==> config.mk <==
export PLATFORM = ihp-sg13g2
export DESIGN_NAME = arm7tdmi_shift_pipe
export DESIGN_NICKNAME = d
export VERILOG_FILES = /design/src/rtl/arm7tdmi_shift_pipe.sv
export SDC_FILE = /design/constraint.sdc
export NUM_CORES = 1
export LEC_CHECK = 0
export BUFFER_PORTS_ARGS = -buffer_cell sg13g2_buf_2
export CAP_MARGIN = 20
export CORE_AREA = 20 20 201 240
export CTS_CLUSTER_DIAMETER = 50
export CTS_CLUSTER_SIZE = 7
export DETAILED_ROUTE_END_ITERATION = 10
export DIE_AREA = 0 0 221 260
export RECOVER_POWER = 25
export SYNTH_ARGS = -nofsm -noshare
export SYNTH_HDL_FRONTEND = slang
export SYNTH_SLANG_ARGS = --single-unit
==> constraint.sdc <==
create_clock -name clk -period 3.5 [get_ports clk]
set_input_delay 0.175 -clock clk [delete_from_list [all_inputs] [get_ports clk]]
set_output_delay 0.175 -clock clk [all_outputs]
set_load 0.02 [all_outputs]
==> src/rtl/arm7tdmi_shift_pipe.sv <==
// arm7tdmi_shift_pipe: pipelined ARM barrel shifter with valid/ready flow control.
// Implements the full ARM shifter-operand rules for immediate and register shift
// amounts, including amounts at or beyond WIDTH, and a synchronous flush.
// LATENCY=1 does everything in one registered stage. LATENCY=2 splits the work:
// decode plus the coarse shift in stage 1, then the fine shift and flags in stage 2.
// Optional macro ARM7TDMI_SHIFT_FLAGS_EN adds registered N/Z flags; without it,
// out_n and out_z are tied to 0.

module arm7tdmi_shift_pipe #(
    parameter int WIDTH   = 32,
    parameter int LATENCY = 1
) (
    input  logic             clk,
    input  logic             rst_n,
    input  logic             flush,
    input  logic             in_valid,
    output logic             in_ready,
    input  logic [WIDTH-1:0] in_data,
    input  logic [1:0]       in_type,
    input  logic [7:0]       in_amount,
    input  logic             in_imm,
    input  logic             in_carry,
    output logic             out_valid,
    input  logic             out_ready,
    output logic [WIDTH-1:0] out_data,
    output logic             out_carry,
    output logic             out_n,
    output logic             out_z
);

    localparam int L  = $clog2(WIDTH);
    localparam int LO = L / 2;

    typedef enum logic [1:0] {
        K_LSL = 2'b00,
        K_LSR = 2'b01,
        K_ASR = 2'b10,
        K_ROR = 2'b11
    } kind_e;

    typedef logic [L-1:0]     amt_t;
    typedef logic [WIDTH-1:0] word_t;

    localparam logic [7:0] W8        = 8'(WIDTH);
    localparam amt_t       FINE_MASK = amt_t'((1 << LO) - 1);

    // Shift or rotate x by n, where n is in 0..WIDTH-1. The coarse and fine steps
    // compose because each kind of shift is additive in its amount.
    function automatic word_t do_shift(input kind_e k, input word_t x, input amt_t n);
        word_t r;
        case (k)
            K_LSL:   r = x << n;
            K_LSR:   r = x >> n;
            K_ASR:   r = word_t'($signed(x) >>> n);
            default: r = (x >> n) | (x << (WIDTH - int'(n)));
        endcase
        return r;
    endfunction

    // Decode results: every out-of-range case becomes a substituted operand with a zero shift.
    logic [7:0] amt_raw;
    logic [7:0] amt;
    word_t      dec_src;
    kind_e      dec_kind;
    amt_t       dec_sh;
    logic       dec_carry;
    amt_t       coarse_n;
    amt_t       fine_n;
    word_t      coarse_data;

    // Signals seen by the final stage, either registered (LATENCY=2) or direct (LATENCY=1).
    logic       st_valid;
    word_t      st_data;
    kind_e      st_kind;
    amt_t       st_fine;
    logic       st_carry;

    logic       accept;
    logic       out_adv;
    logic       out_load;
    word_t      fin_data;

    logic       out_valid_q, out_valid_d;
    word_t      out_data_q, out_data_d;
    logic       out_carry_q, out_carry_d;

    // Immediate encodings use only the low L bits; #0 means #WIDTH for LSR and ASR.
    assign amt_raw = in_imm ? 8'(in_amount[L-1:0]) : in_amount;
    assign amt     = (in_imm && amt_raw == 8'd0 &&
                      (in_type == K_LSR || in_type == K_ASR)) ? W8 : amt_raw;

    assign accept  = in_valid && in_ready;
    assign out_adv = !out_valid_q || out_ready;

    // Map the operation onto (operand, kind, amount < WIDTH, carry-out).
    // NOTE: every always_comb output gets a default first so no path can infer a latch.
    always_comb begin
        dec_src   = in_data;
        dec_kind  = K_LSL;
        dec_sh    = '0;
        dec_carry = in_carry;
        if (in_imm && amt == 8'd0 && in_type == K_ROR) begin
            dec_src   = {in_carry, in_data[WIDTH-1:1]};
            dec_carry = in_data[0];
        end else if (amt != 8'd0) begin
            case (kind_e'(in_type))
                K_LSL: begin
                    if (amt < W8) begin
                        dec_sh    = amt_t'(amt);
                        dec_carry = in_data[amt_t'(W8 - amt)];
                    end else begin
                        dec_src   = '0;
                        dec_carry = (amt == W8) ? in_data[0] : 1'b0;
                    end
                end
                K_LSR: begin
                    if (amt < W8) begin
                        dec_kind  = K_LSR;
                        dec_sh    = amt_t'(amt);
                        dec_carry = in_data[amt_t'(amt - 8'd1)];
                    end else begin
                        dec_src   = '0;
                        dec_carry = (amt == W8) ? in_data[WIDTH-1] : 1'b0;
                    end
                end
                K_ASR: begin
                    if (amt < W8) begin
                        dec_kind  = K_ASR;
                        dec_sh    = amt_t'(amt);
                        dec_carry = in_data[amt_t'(amt - 8'd1)];
                    end else begin
                        dec_src   = {WIDTH{in_data[WIDTH-1]}};
                        dec_carry = in_data[WIDTH-1];
                    end
                end
                K_ROR: begin
                    if (amt[L-1:0] == '0) begin
                        dec_carry = in_data[WIDTH-1];
                    end else begin
                        dec_kind  = K_ROR;
                        dec_sh    = amt[L-1:0];
                        dec_carry = in_data[amt[L-1:0] - amt_t'(1)];
                    end
                end
            endcase
        end
    end

    assign coarse_n    = dec_sh & ~FINE_MASK;
    assign fine_n      = dec_sh & FINE_MASK;
    assign coarse_data = do_shift(dec_kind, dec_src, coarse_n);

    generate
        if (LATENCY == 2) begin : g_two_stage
            logic  s1_valid_q, s1_valid_d;
            word_t s1_data_q, s1_data_d;
            kind_e s1_kind_q, s1_kind_d;
            amt_t  s1_fine_q, s1_fine_d;
            logic  s1_carry_q, s1_carry_d;

            assign in_ready = !flush && (!s1_valid_q || out_adv);

            // Stage 1 holds the decoded, coarsely shifted operand until stage 2 takes it.
            always_comb begin
                s1_valid_d = s1_valid_q;
                s1_data_d  = s1_data_q;
                s1_kind_d  = s1_kind_q;
                s1_fine_d  = s1_fine_q;
                s1_carry_d = s1_carry_q;
                if (flush) begin
                    s1_valid_d = 1'b0;
                end else if (accept) begin
                    s1_valid_d = 1'b1;
                end else if (out_adv) begin
                    s1_valid_d = 1'b0;
                end
                if (accept) begin
                    s1_data_d  = coarse_data;
                    s1_kind_d  = dec_kind;
                    s1_fine_d  = fine_n;
                    s1_carry_d = dec_carry;
                end
            end

            // Stage 1 register.
            // NOTE: sequential state uses non-blocking assignment so all flops update together.
            always_ff @(posedge clk or negedge rst_n) begin
                if (!rst_n) begin
                    s1_valid_q <= 1'b0;
                    s1_data_q  <= '0;
                    s1_kind_q  <= K_LSL;
                    s1_fine_q  <= '0;
                    s1_carry_q <= 1'b0;
                end else begin
                    s1_valid_q <= s1_valid_d;
                    s1_data_q  <= s1_data_d;
                    s1_kind_q  <= s1_kind_d;
                    s1_fine_q  <= s1_fine_d;
                    s1_carry_q <= s1_carry_d;
                end
            end

            assign st_valid = s1_valid_q;
            assign st_data  = s1_data_q;
            assign st_kind  = s1_kind_q;
            assign st_fine  = s1_fine_q;
            assign st_carry = s1_carry_q;
        end else begin : g_one_stage
            assign in_ready = !flush && out_adv;
            assign st_valid = in_valid;
            assign st_data  = coarse_data;
            assign st_kind  = dec_kind;
            assign st_fine  = fine_n;
            assign st_carry = dec_carry;
        end
    endgenerate

    assign fin_data = do_shift(st_kind, st_data, st_fine);
    assign out_load = st_valid && out_adv && !flush;

    // Output stage: loads when the result can advance, holds steady while stalled.
    always_comb begin
        out_valid_d = out_valid_q;
        out_data_d  = out_data_q;
        out_carry_d = out_carry_q;
        if (flush) begin
            out_valid_d = 1'b0;
        end else if (out_load) begin
            out_valid_d = 1'b1;
        end else if (out_ready) begin
            out_valid_d = 1'b0;
        end
        if (out_load) begin
            out_data_d  = fin_data;
            out_carry_d = st_carry;
        end
    end

    // Output register.
    // NOTE: data flops are reset too, so out_data/out_carry read 0 straight out of reset.
    always_ff @(posedge clk or negedge rst_n) begin
        if (!rst_n) begin
            out_valid_q <= 1'b0;
            out_data_q  <= '0;
            out_carry_q <= 1'b0;
        end else begin
            out_valid_q <= out_valid_d;
            out_data_q  <= out_data_d;
            out_carry_q <= out_carry_d;
        end
    end

    assign out_valid = out_valid_q;
    assign out_data  = out_data_q;
    assign out_carry = out_carry_q;

`ifdef ARM7TDMI_SHIFT_FLAGS_EN
    logic out_n_q, out_n_d;
    logic out_z_q, out_z_d;

    // Flags are derived from the final result and registered alongside it.
    always_comb begin
        out_n_d = out_n_q;
        out_z_d = out_z_q;
        if (out_load) begin
            out_n_d = fin_data[WIDTH-1];
            out_z_d = (fin_data == '0);
        end
    end

    // Flag register.
    always_ff @(posedge clk or negedge rst_n) begin
        if (!rst_n) begin
            out_n_q <= 1'b0;
            out_z_q <= 1'b0;
        end else begin
            out_n_q <= out_n_d;
            out_z_q <= out_z_d;
        end
    end

    assign out_n = out_n_q;
    assign out_z = out_z_q;
`else
    assign out_n = 1'b0;
    assign out_z = 1'b0;
`endif

endmodule

==> results of run 1 <==
[cells in the mapped netlist (all sizes together), types with 7 or more instances]
| master | count | area, sq um |
|---|---|---|
| mux4 | 7 | 267 |
| nand2 | 163 | 1190 |
| o21ai | 170 | 1540 |
| dfrbpq | 34 | 1670 |
| and3 | 19 | 241 |
| nor3 | 71 | 695 |
| nor2 | 171 | 1260 |
| a22oi | 72 | 781 |
| nor4 | 27 | 348 |
| or2 | 15 | 136 |
| a21o | 46 | 584 |
| nand4 | 29 | 316 |
| a21oi | 128 | 1180 |
| buf | 262 | 2530 |
| and2 | 50 | 454 |
| nand2b | 28 | 259 |
| and4 | 12 | 174 |
| mux2 | 23 | 417 |
| or4 | 11 | 160 |
| a221oi | 102 | 1480 |
| nand3b | 11 | 140 |
| nor2b | 17 | 158 |
| nand3 | 95 | 862 |
| inv | 45 | 245 |
| or3 | 21 | 267 |
[registers in the layout, indices dropped and copies added (netlist names)]
signal	count
out_carry	1
out_data	32
out_valid	1
[worst max-delay path: cells and delay by family]
kind	cells	cell delay, ns
mux	1	0.19
compound gates	3	0.42
buf+inv	5	0.89
simple gates	7	1.58
[power groups by stage]
stage / clock network [W] / registers [W] / logic [W]
2_1_floorplan: 0 / 0.000729 / 0.000737
3_3_place_gp: 0 / 0.000682 / 0.00112
3_5_place_dp: 0 / 0.000683 / 0.00113
4_1_cts: 0.000305 / 0.000680 / 0.00113
5_1_grt: 0.000323 / 0.000685 / 0.00124
6_report: 0.000302 / 0.000677 / 0.00118
[layer usage]
metal	up-vias	share of wire, %
Metal1	5898	-
Metal2	6379	35
Metal3	1819	41
Metal5	-	3.3
Metal4	316	21
[layout make-up]
class	instances	area, sq um
fillers	2632	21800
multi-input cells	1290	12900
repair buffers	260	2020
flip-flops and latches	34	1670
inverters	45	245
clock buffers	9	212
clock inverters	6	32.7
tie cells	2	14.5
[through the flow]
step	instance area, sq um	cells	hold WS (ns)	worst slack, ns
4_1_cts	17200	1646	0.118	0.461
3_5_place_dp	16900	1631	0.277	0.283
3_3_place_gp	16900	1631	0.274	0.258
2_1_floorplan	17400	1633	0.231	1.42
5_1_grt	17100	1646	0.112	0.222
6_report	17100	1646	0.130	0.271
[final timing paths]
kind                                                 end  cells past startpoint
worst max register to register  out_data[19]$_DFFE_PN0P_                      7
worst min register to register  out_data[20]$_DFFE_PN0P_                      2
worst min-delay path               out_valid$_DFFE_PN0P_                      2
min in group asynchronous       out_data[13]$_DFFE_PN0P_                      1
worst max-delay path            out_data[25]$_DFFE_PN0P_                     16
max in group asynchronous       out_data[30]$_DFFE_PN0P_                      4
[kinds of logic after synthesis]
kind of cell / count (synthesis) / synth area share [%]
xor gates and xnor gates: 2 / 0.167
and+or+nand+nor: 740 / 38.3
muxes: 30 / 3.93
AOI/OAI and AO/OA: 518 / 32.0
buffers and inverters: 307 / 16.0
DFF: 34 / 9.58
other: 1 / 0.0417
==> results.md, run 1 <==
* Peak VDD IR at 0.00347 V
* First-pass GRT wire length at 98,000 um
* Top Ports at 86
* NetSw at 0.000942 W
* Int Pwr at 0.00121 W
* Skew-Pair Late Insertion Delay at 0.17 ns
* Final Power at 0.00216 W
* Setup crit start: in_type[0]
* Most frequent cells in the layout: 184 x buf_1, 170 x o21ai_1, 167 x nor2_1
* Drt first pass iters at 5
* Critical R2R Launch: out_valid$_DFFE_PN0P_
* Initial antenna violation count at 0
* Slew Limit Fails at 0
* Final hold vios at 0
* Area grow syn2layout at -1.47%
* Ratio of cells with drive above 1 in the final layout at 6.62%
* Slowest-stage cell, CP: nand4_1
* Total number of vias at 14,412
* Crit path kind: in2reg
* CTS sink cnt at 34
* Worst Setup End Kind: flip-flop
* Most common cell on crit path: buf_1
* Max cap viols at 0
* Gpl congestion at 0.777
* Synth Register Bits at 34
* Mean routed wirelength per cell at 41.6 um
* P per Cell Area at 126 mW/mm^2
* GRT busiest layer: Metal2
* Static Leak at 1390 nW
* First DRT Iteration DRCs at 2,638
* Metal2 wire length at 23,800 um
* H-tree depth at 3
* Post-route DRC at 0
* Max-fanout violation count at 0
* Final setup violating endpoints at 0
* Number of global-route vias before repair at 12,939
* Final period util at 92.3%
* Row count at 57
* Starting Density at 44.7%
* Final Critical Period at 3.23 ns
* Clock power share at 14.0%
* Post-CTS Setup Bufs at 0
* Fmax at 0.310 GHz
* Worst EP required at 3.53 ns
* Sw frac at 43.7%
* Hold_sp: flush
* Die ar. at 0.0575 sq mm
* Vias per inst at 8.76
* Worst reg-to-reg setup slack at 1.86 ns
* Die H at 260 um
* Pin count of the biggest net entering global routing at 9
* Core area at 0.0389 sq mm
* Sequential Power Share at 31.4%
* Cts-stage hold buffer count at 0
* Cell Area, Synth at 0.0174 sq mm
* CTS clk-pin slew, worst paths at 0.03 ns
* Crit path DAT at 3.26 ns
* Metal3 GRT Util at 23.2%
* Slew HR at 73.7%
* CP Launch Type: input pin
* Syn_area_per_cell at 10.7 sq um
* Worst-margin pin slew at 0.659 ns
* Synth warn at 1
* Chip width at 221 um
* CP peak stage delay at 0.43 ns
* DRT antenna net count at 0
* Final wirelength at 68,400 um
* Yosys cell types at 39
* GRT overflow at 0
* Sequential area share after synthesis at 9.58%
* Hold crit path type: in2reg
* RSZ-0062 raised after global routing: no
* Setup TNS at 0 ns
* Combinational cell fraction of total power at 54.6%
* Metal4 usage at 4.75%
* Post-Route Utilization at 44.1%
* CTS max path bufs at 2
* Max Clock Skew at 0.00260 ns
* Max FO, Critical Path at 8
* CTS root buf: buf_8
* Metal4 wire length at 14,600 um
* Number of buffers added on ports at 83
* Ant diodes at 0
* Overall Global Routing Usage at 15.2%
* Wire length on Metal3 at 27,800 um
* CTS tree: done
* Post-Synthesis Cells at 1,632
* Well Taps at 0
* Most common cell after layout, fill and taps aside: buf_1
* DP HPWL at 56,900 um
* CP Cell Sequence: buf_2, buf_1, buf_1, or2_1, nand3_1, buf_1, nand3_1, nand4_1, buf_1, mux2_1, a221oi_1, nand4_1, nor2_1, nor3_1, a221oi_1, a221oi_1
* Post_cts resized at 0
* NumNets Final at 1,691
* Number of CTS-inserted buffers at 9
* Metal2 Use GR at 33.7%
* Ys flop type: dfrbpq_1
* Status: finished clean
(Power assumes the default switching activity.)
==> inputs of run 2 (changes only) <==
--- a/config.mk
+++ b/config.mk
@@ -5,7 +5,7 @@
 export SDC_FILE = /design/constraint.sdc
 export NUM_CORES = 1
 export LEC_CHECK = 0
-export BUFFER_PORTS_ARGS = -buffer_cell sg13g2_buf_2
+export BUFFER_PORTS_ARGS = -buffer_cell sg13g2_buf_1
 export CAP_MARGIN = 20
 export CORE_AREA = 20 20 201 240
 export CTS_CLUSTER_DIAMETER = 50
==> run 2 against run 1 <==
Sequential power about the same. Routed wire length decreased by 0.16%. Total power down 0.55%. Highest routed layer unchanged.
==> results.md, run 2 (same netlist as run 1, synthesis figures left out) <==
* Worst reg-to-reg setup slack at 1.79 ns (-0.07 ns)
* Overall Global Routing Usage at 15.1% (-0.044 points)
* Worst reg2reg path endpoint: out_data[0]$_DFFE_PN0P_
* Most common cell after layout, fill and taps aside: buf_1
* Well Taps at 0 (unchanged)
* Fmax at 0.322 GHz (+4.1%)
* CTS sink cnt at 34 (unchanged)
* Post_cts resized at 0 (unchanged)
* Sw frac at 44.1% (+0.45 points)
* Area post-placement at 0.0168 sq mm (-0.42%)
* Gpl congestion at 0.777 (about the same)
* Die ar. at 0.0575 sq mm (unchanged)
* Total number of vias at 14,388 (-0.17%)
* Die H at 260 um (unchanged)
* Combinational cell fraction of total power at 54.3% (-0.3 points)
* Mean routed wirelength per cell at 41.3 um (-0.76%)
* Chip width at 221 um (unchanged)
* CP Launch Type: input pin
* Hold Crit Depth at 2 (unchanged)
* RSZ-0062 raised after global routing: no
* DRT antenna net count at 0 (unchanged)
* Final wirelength at 68,300 um (-0.16%)
* Max-fanout violation count at 0 (unchanged)
* Crit path kind: in2reg
* P per Cell Area at 125 mW/mm^2 (-0.25%)
* Hold_sp: flush
* CTS clk-pin slew, worst paths at 0.03 ns (about the same)
* Max cap viols at 0 (unchanged)
* Post-CTS Setup Bufs at 0 (unchanged)
* Sequential Power Share at 31.6% (+0.2 points)
* Final Critical Period at 3.10 ns (-0.126 ns)
* Max Clock Skew at 0.00199 ns (-0.000612 ns)
* Starting Density at 44.7% (unchanged)
* Ant diodes at 0 (unchanged)
* Setup TNS at 0 ns (unchanged)
* CTS root buf: buf_8
* Min-Delay Endpoint: out_valid$_DFFE_PN0P_
* Status: finished clean
* Number of global-route vias before repair at 13,047 (+0.83%)
* Dpl ws at 0.423 ns (+0.139 ns)
* Ratio of cells with drive above 1 in the final layout at 2.48% (-4.1 points)
* GRT overflow at 0 (unchanged)
* NetSw at 0.000946 W (+0.49%)
* Hold crit path type: in2reg
* Most frequent cells in the layout: 262 x buf_1, 170 x o21ai_1, 167 x nor2_1
* Peak VDD IR at 0.00537 V (+55%)
* Row count at 57 (unchanged)
* Top Ports at 86 (unchanged)
* Post-route DRC at 0 (unchanged)
* NumNets Final at 1,701 (+0.59%)
* Final period util at 88.7% (-3.6 points)
* Area of the multi-input gates at 0.0129 sq mm (unchanged)
* Int Pwr at 0.00120 W (-1.4%)
* Core area at 0.0389 sq mm (unchanged)
* Worst Setup End Kind: flip-flop
* Slew HR at 71.7% (-2.0 points)
* Critical R2R Launch: out_valid$_DFFE_PN0P_
* Number of buffers added on ports at 83 (unchanged)
* Final setup violating endpoints at 0 (unchanged)
* Final Power at 0.00214 W (-0.55%)
* Worst-margin pin slew at 0.708 ns (+0.0494 ns)
* Initial antenna violation count at 0 (unchanged)
* Clock power share at 14.2% (+0.2 points)
* DP HPWL at 56,900 um (about the same)
* CTS max path bufs at 2 (unchanged)
* Reg2reg path depth at 8 (+1)
* Design area at 0.0171 sq mm (-0.30%)
* Slew Limit Fails at 0 (unchanged)
* Number of CTS-inserted buffers at 9 (unchanged)
* Vias per inst at 8.69 (-0.77%)
* Worst EP required at 3.54 ns (about the same)
* Setup ws final at 0.397 ns (+0.126 ns)
* Drt first pass iters at 5 (unchanged)
* First-pass GRT wire length at 97,400 um (-0.60%)
* Area grow syn2layout at -1.76%
* Seq. cell area at 0.00167 sq mm (unchanged)
* Skew-Pair Late Insertion Delay at 0.17 ns (about the same)
* Pin count of the biggest net entering global routing at 9 (unchanged)
* H-tree depth at 3 (unchanged)
* Cts-stage hold buffer count at 0 (unchanged)
* CTS tree: done
* Max FO, Critical Path at 8 (unchanged)
* Fillers at 2,632 (unchanged)
* Crit path DAT at 3.15 ns (-0.11 ns)
* First DRT Iteration DRCs at 2,123 (-20%)
* Final hold vios at 0 (unchanged)
* Static Leak at 1390 nW (about the same)
* Max reg flops at 32 (unchanged)
-- run 2: changes by cell type in the layout (fill, tap and decap cells not counted) --
| cell | previous run | this run |
|---|---|---|
| buf_1 | 184 | 262 |
| buf_2 | 76 | 8 |
-- run 2: critical path, stage by stage --
cell      delay [ns]
buf_1           0.11
buf_1           0.17
nor3_1          0.59
a22oi_1         0.32
and4_1          0.30
a21oi_1         0.38
o21ai_1         0.11
nor4_1          0.45
nor2_1          0.13
a21oi_1         0.16
nor2_1          0.07
a221oi_1        0.10
o21ai_1         0.07
-- run 2: power by group through the flow --
stage / logic, W / clock network (W) / registers (W)
floorplan: 0.000737 / 0 / 0.000729
global placement: 0.00110 / 0 / 0.000681
detailed placement: 0.00111 / 0 / 0.000683
CTS: 0.00111 / 0.000307 / 0.000679
global route: 0.00122 / 0.000323 / 0.000686
finish: 0.00116 / 0.000304 / 0.000676
-- run 2: per-stage QoR --
step                hold slack, ns  utilization [%]  std cells
finish                       0.143             43.9       1656
floorplan                    0.231                -       1633
global placement             0.277             43.3       1641
CTS                          0.130             43.9       1656
global route                 0.136             43.9       1656
detailed placement           0.288             43.3       1641
-- run 2: worst max path at each step --
stage | depth (start not counted) | slack, ns | start | to
after floorplan | 18 | 1.42 | in_amount[3] | out_data[28]$_DFFE_PN0P_
after global placement | 13 | 0.48 | in_amount[3] | out_data[9]$_DFFE_PN0P_
after detailed placement | 13 | 0.42 | in_amount[2] | out_data[7]$_DFFE_PN0P_
after CTS | 13 | 0.60 | in_amount[2] | out_data[7]$_DFFE_PN0P_
after global routing | 13 | 0.34 | in_amount[2] | out_data[9]$_DFFE_PN0P_
final | 13 | 0.40 | in_amount[2] | out_data[7]$_DFFE_PN0P_
-- run 2: layer usage --
| metal | GRT usage [%] | routed length, um | up-vias |
|---|---|---|---|
| Metal1 | - | - | 5923 |
| Metal2 | 33.0 | 23600 | 6424 |
| Metal3 | 22.2 | 27400 | 1750 |
| Metal4 | 6.07 | 14800 | 291 |
| Metal5 | 0.786 | 2460 | - |
-- run 2: area by class of cell --
| cell class | instances | share of cell area (%) |
|---|---|---|
| clock buffers | 9 | 1.24 |
| clock inverters | 6 | 0.191 |
| inverters | 45 | 1.43 |
| multi-input cells | 1290 | 75.7 |
| flip-flops and latches | 34 | 9.75 |
| tie cells | 2 | 0.0850 |
| repair buffers | 270 | 11.6 |
==> inputs of run 3 (changes only) <==
--- a/config.mk
+++ b/config.mk
@@ -7,12 +7,14 @@
 export LEC_CHECK = 0
 export BUFFER_PORTS_ARGS = -buffer_cell sg13g2_buf_1
 export CAP_MARGIN = 20
-export CORE_AREA = 20 20 201 240
+export CORE_AREA = 20 20 174 208
 export CTS_CLUSTER_DIAMETER = 50
 export CTS_CLUSTER_SIZE = 7
 export DETAILED_ROUTE_END_ITERATION = 10
-export DIE_AREA = 0 0 221 260
+export DIE_AREA = 0 0 194 228
+export PLACE_DENSITY = 0.8
 export RECOVER_POWER = 25
+export REMOVE_ABC_BUFFERS = 1
 export SYNTH_ARGS = -nofsm -noshare
 export SYNTH_HDL_FRONTEND = slang
 export SYNTH_SLANG_ARGS = --single-unit
==> constraint.sdc (replaced) <==
create_clock -name clk -period 3.5 [get_ports clk]
set_input_delay 0.175 -clock clk [delete_from_list [all_inputs] [get_ports clk]]
set_output_delay 0.175 -clock clk [all_outputs]
set_load 0.005 [all_outputs]
==> run 3 against run 2 <==
Critical path depth unchanged. Sequential share of layout area hardly changed. Combinational power is 6% lower. Sequential power about the same. Non-clock buffer count down 13. Register-to-register slack is essentially flat. Utilization up 16 points. Die area shrank 23%.
==> results.md, run 3 (same netlist as run 1, synthesis figures left out) <==
* Status: finished clean
* Fillers at 1,700 (-35%)
* First-pass GRT wire length at 91,400 um (-6.1%)
* Crit path DAT at 3.12 ns (-0.03 ns)
* Ant diodes at 0 (unchanged)
* Pin count of the biggest net entering global routing at 9 (unchanged)
* Peak VDD IR at 0.00229 V (-57%)
* Sw frac at 42.6% (-1.6 points)
* Die ar. at 0.0442 sq mm (-23%)
* Seq. cell area at 0.00167 sq mm (unchanged)
* Slew HR at 74.2% (+2.5 points)
* Final hold vios at 0 (unchanged)
* Gpl congestion at 0.780 (+0.45%)
* Final Power at 0.00208 W (-3.1%)
* Area of the multi-input gates at 0.0129 sq mm (unchanged)
* Chip width at 194 um (-12%)
* Static Leak at 771 nW (-45%)
* Wire length on Metal3 at 24,200 um (-12%)
* Combinational cell fraction of total power at 52.7% (-1.6 points)
* Max-fanout violation count at 0 (unchanged)
* CP peak stage delay at 0.52 ns (-0.07 ns)
* Clock power share at 14.6% (+0.4 points)
* Max cap viols at 0 (unchanged)
* Slowest-stage cell, CP: nor2_1
* Core area at 0.0284 sq mm (-27%)
* Most frequent cells in the layout: 249 x buf_1, 170 x o21ai_1, 167 x nor2_1
* Final period util at 87.8% (-0.83 points)
* Post-Route Utilization at 59.8% (+16 points)
* P per Cell Area at 122 mW/mm^2 (-2.6%)
* Sequential Power Share at 32.7% (+1.1 points)
* CTS sink cnt at 34 (unchanged)
* Mean routed wirelength per cell at 38.6 um (-6.4%)
* Row count at 49 (-14%)
* Die H at 228 um (-12%)
* Number of buffers added on ports at 83 (unchanged)
* DP HPWL at 52,700 um (-7.4%)
* Cts-stage hold buffer count at 0 (unchanged)
* Initial antenna violation count at 0 (unchanged)
* Well Taps at 0 (unchanged)
* Crit path kind: in2reg
* Final setup violating endpoints at 0 (unchanged)
* CTS root buf: buf_8
* Design area at 0.0170 sq mm (-0.47%)
* Most common cell on crit path: o21ai_1
* Skew-Pair Late Insertion Delay at 0.17 ns (about the same)
* CP Launch Type: input pin
* Final Critical Period at 3.07 ns (-0.0290 ns)
* Hold crit path type: in2reg
* DRT antenna net count at 0 (unchanged)
* CTS clk-pin slew, worst paths at 0.03 ns (about the same)
* CTS max path bufs at 2 (unchanged)
* Max FO, Critical Path at 8 (unchanged)
* Most common cell after layout, fill and taps aside: buf_1
* Overall Global Routing Usage at 18.5% (+3.3 points)
* Hold_ws at 0.142 ns (-0.000909 ns)
* Area post-placement at 0.0168 sq mm (-0.47%)
* Crit path buffers/inverters at 2 (unchanged)
* Starting Density at 61.1% (+16 points)
* Max reg flops at 32 (unchanged)
* CP Cell Sequence: buf_1, buf_1, nor2_1, a22oi_1, and4_1, o21ai_1, nor2b_1, a221oi_1, nand4_1, nor2_1, o21ai_1, a221oi_1, o21ai_1
* Worst-margin pin slew at 0.647 ns (-0.0619 ns)
* Slew Limit Fails at 0 (unchanged)
* Number of global-route vias before repair at 12,755 (-2.2%)
* Final wirelength at 63,500 um (-7.1%)
* Number of CTS-inserted buffers at 9 (unchanged)
* Metal2 wire length at 20,100 um (-15%)
* Largest delay share family, worst path: simple AND/OR/NAND/NOR gates
* CTS tree: done
* NetSw at 0.000884 W (-6.6%)
* Area grow syn2layout at -2.22%
* NumNets Final at 1,688 (-0.76%)
* RSZ-0062 raised after global routing: no
* Top Ports at 86 (unchanged)
* Metal4 wire length at 16,700 um (+12%)
* Int Pwr at 0.00119 W (-0.30%)
* Post_cts resized at 0 (unchanged)
* Ratio of cells with drive above 1 in the final layout at 2.50% (+0.020 points)
* Post-route DRC at 0 (unchanged)
* Drt first pass iters at 8 (+3)
* H-tree depth at 3 (unchanged)
* First DRT Iteration DRCs at 2,605 (+23%)
* Uppermost layer routed: Metal5
* Total number of vias at 14,475 (+0.60%)
* Post-CTS Setup Bufs at 0 (unchanged)
* Worst Setup End Kind: flip-flop
* GRT overflow at 0 (unchanged)
* Fmax at 0.325 GHz (+0.94%)
* Vias per inst at 8.81 (+1.4%)
* Max Clock Skew at 0.00199 ns (+0.00000241 ns)
* Worst EP required at 3.54 ns (about the same)
* Setup TNS at 0 ns (unchanged)
## run 3: through the flow
stage,std cells,setup slack [ns]
final,1643,0.426
after global routing,1643,0.307
after CTS,1643,0.625
after detailed placement,1628,0.442
after global placement,1628,0.525
after floorplan,1371,0.621
## run 3: layout make-up
| class | instances | share of cell area [%] |
|---|---|---|
| Multi-Input combinational cell | 1290 | 76.1 |
| Timing Repair Buffer | 257 | 11.1 |
| Sequential cell | 34 | 9.80 |
| Inverter | 45 | 1.44 |
| Clock buffer | 9 | 1.25 |
| Clock inverter | 6 | 0.192 |
| Tie cell | 2 | 0.0854 |
## run 3: power groups by stage
| stage | combinational [W] | clock, W | sequential [W] |
|---|---|---|---|
| 5_1_grt | 0.00115 | 0.000325 | 0.000686 |
| 2_1_floorplan | 0.000607 | 0 | 0.000677 |
| 3_3_place_gp | 0.00101 | 0 | 0.000679 |
| 4_1_cts | 0.00103 | 0.000304 | 0.000680 |
| 6_report | 0.00109 | 0.000304 | 0.000679 |
| 3_5_place_dp | 0.00103 | 0 | 0.000682 |
## run 3: worst paths after layout
check	start	end	slack (ns)	cells after the start
setup reg to reg	out_valid$_DFFE_PN0P_	out_data[19]$_DFFE_PN0P_	1.80	7
setup / recovery	in_amount[0]	out_data[24]$_DFFE_PN0P_	0.43	13
min in group asynchronous	rst_n	out_valid$_DFFE_PN0P_	0.35	1
hold reg to reg	out_carry$_DFFE_PN0P_	out_carry$_DFFE_PN0P_	0.29	2
max in group asynchronous	rst_n	out_data[13]$_DFFE_PN0P_	2.39	4
hold / removal	flush	out_valid$_DFFE_PN0P_	0.14	2
## run 3: worst reg2reg max path, stage by stage (launching register included)
cell and delay, ns:
dfrbpq_1 0.18, a21oi_1 0.12, nand2_1 0.25, nor2_1 0.36, nand2_1 0.31, nor3_1 0.22, a21oi_1 0.07, nand3b_1 0.06
## run 3: layer usage
metal | track usage [%] | vias up
Metal1 | - | 5900
Metal4 | 9.67 | 387
Metal5 | 0.532 | -
Metal2 | 39.6 | 6219
Metal3 | 26.3 | 1969
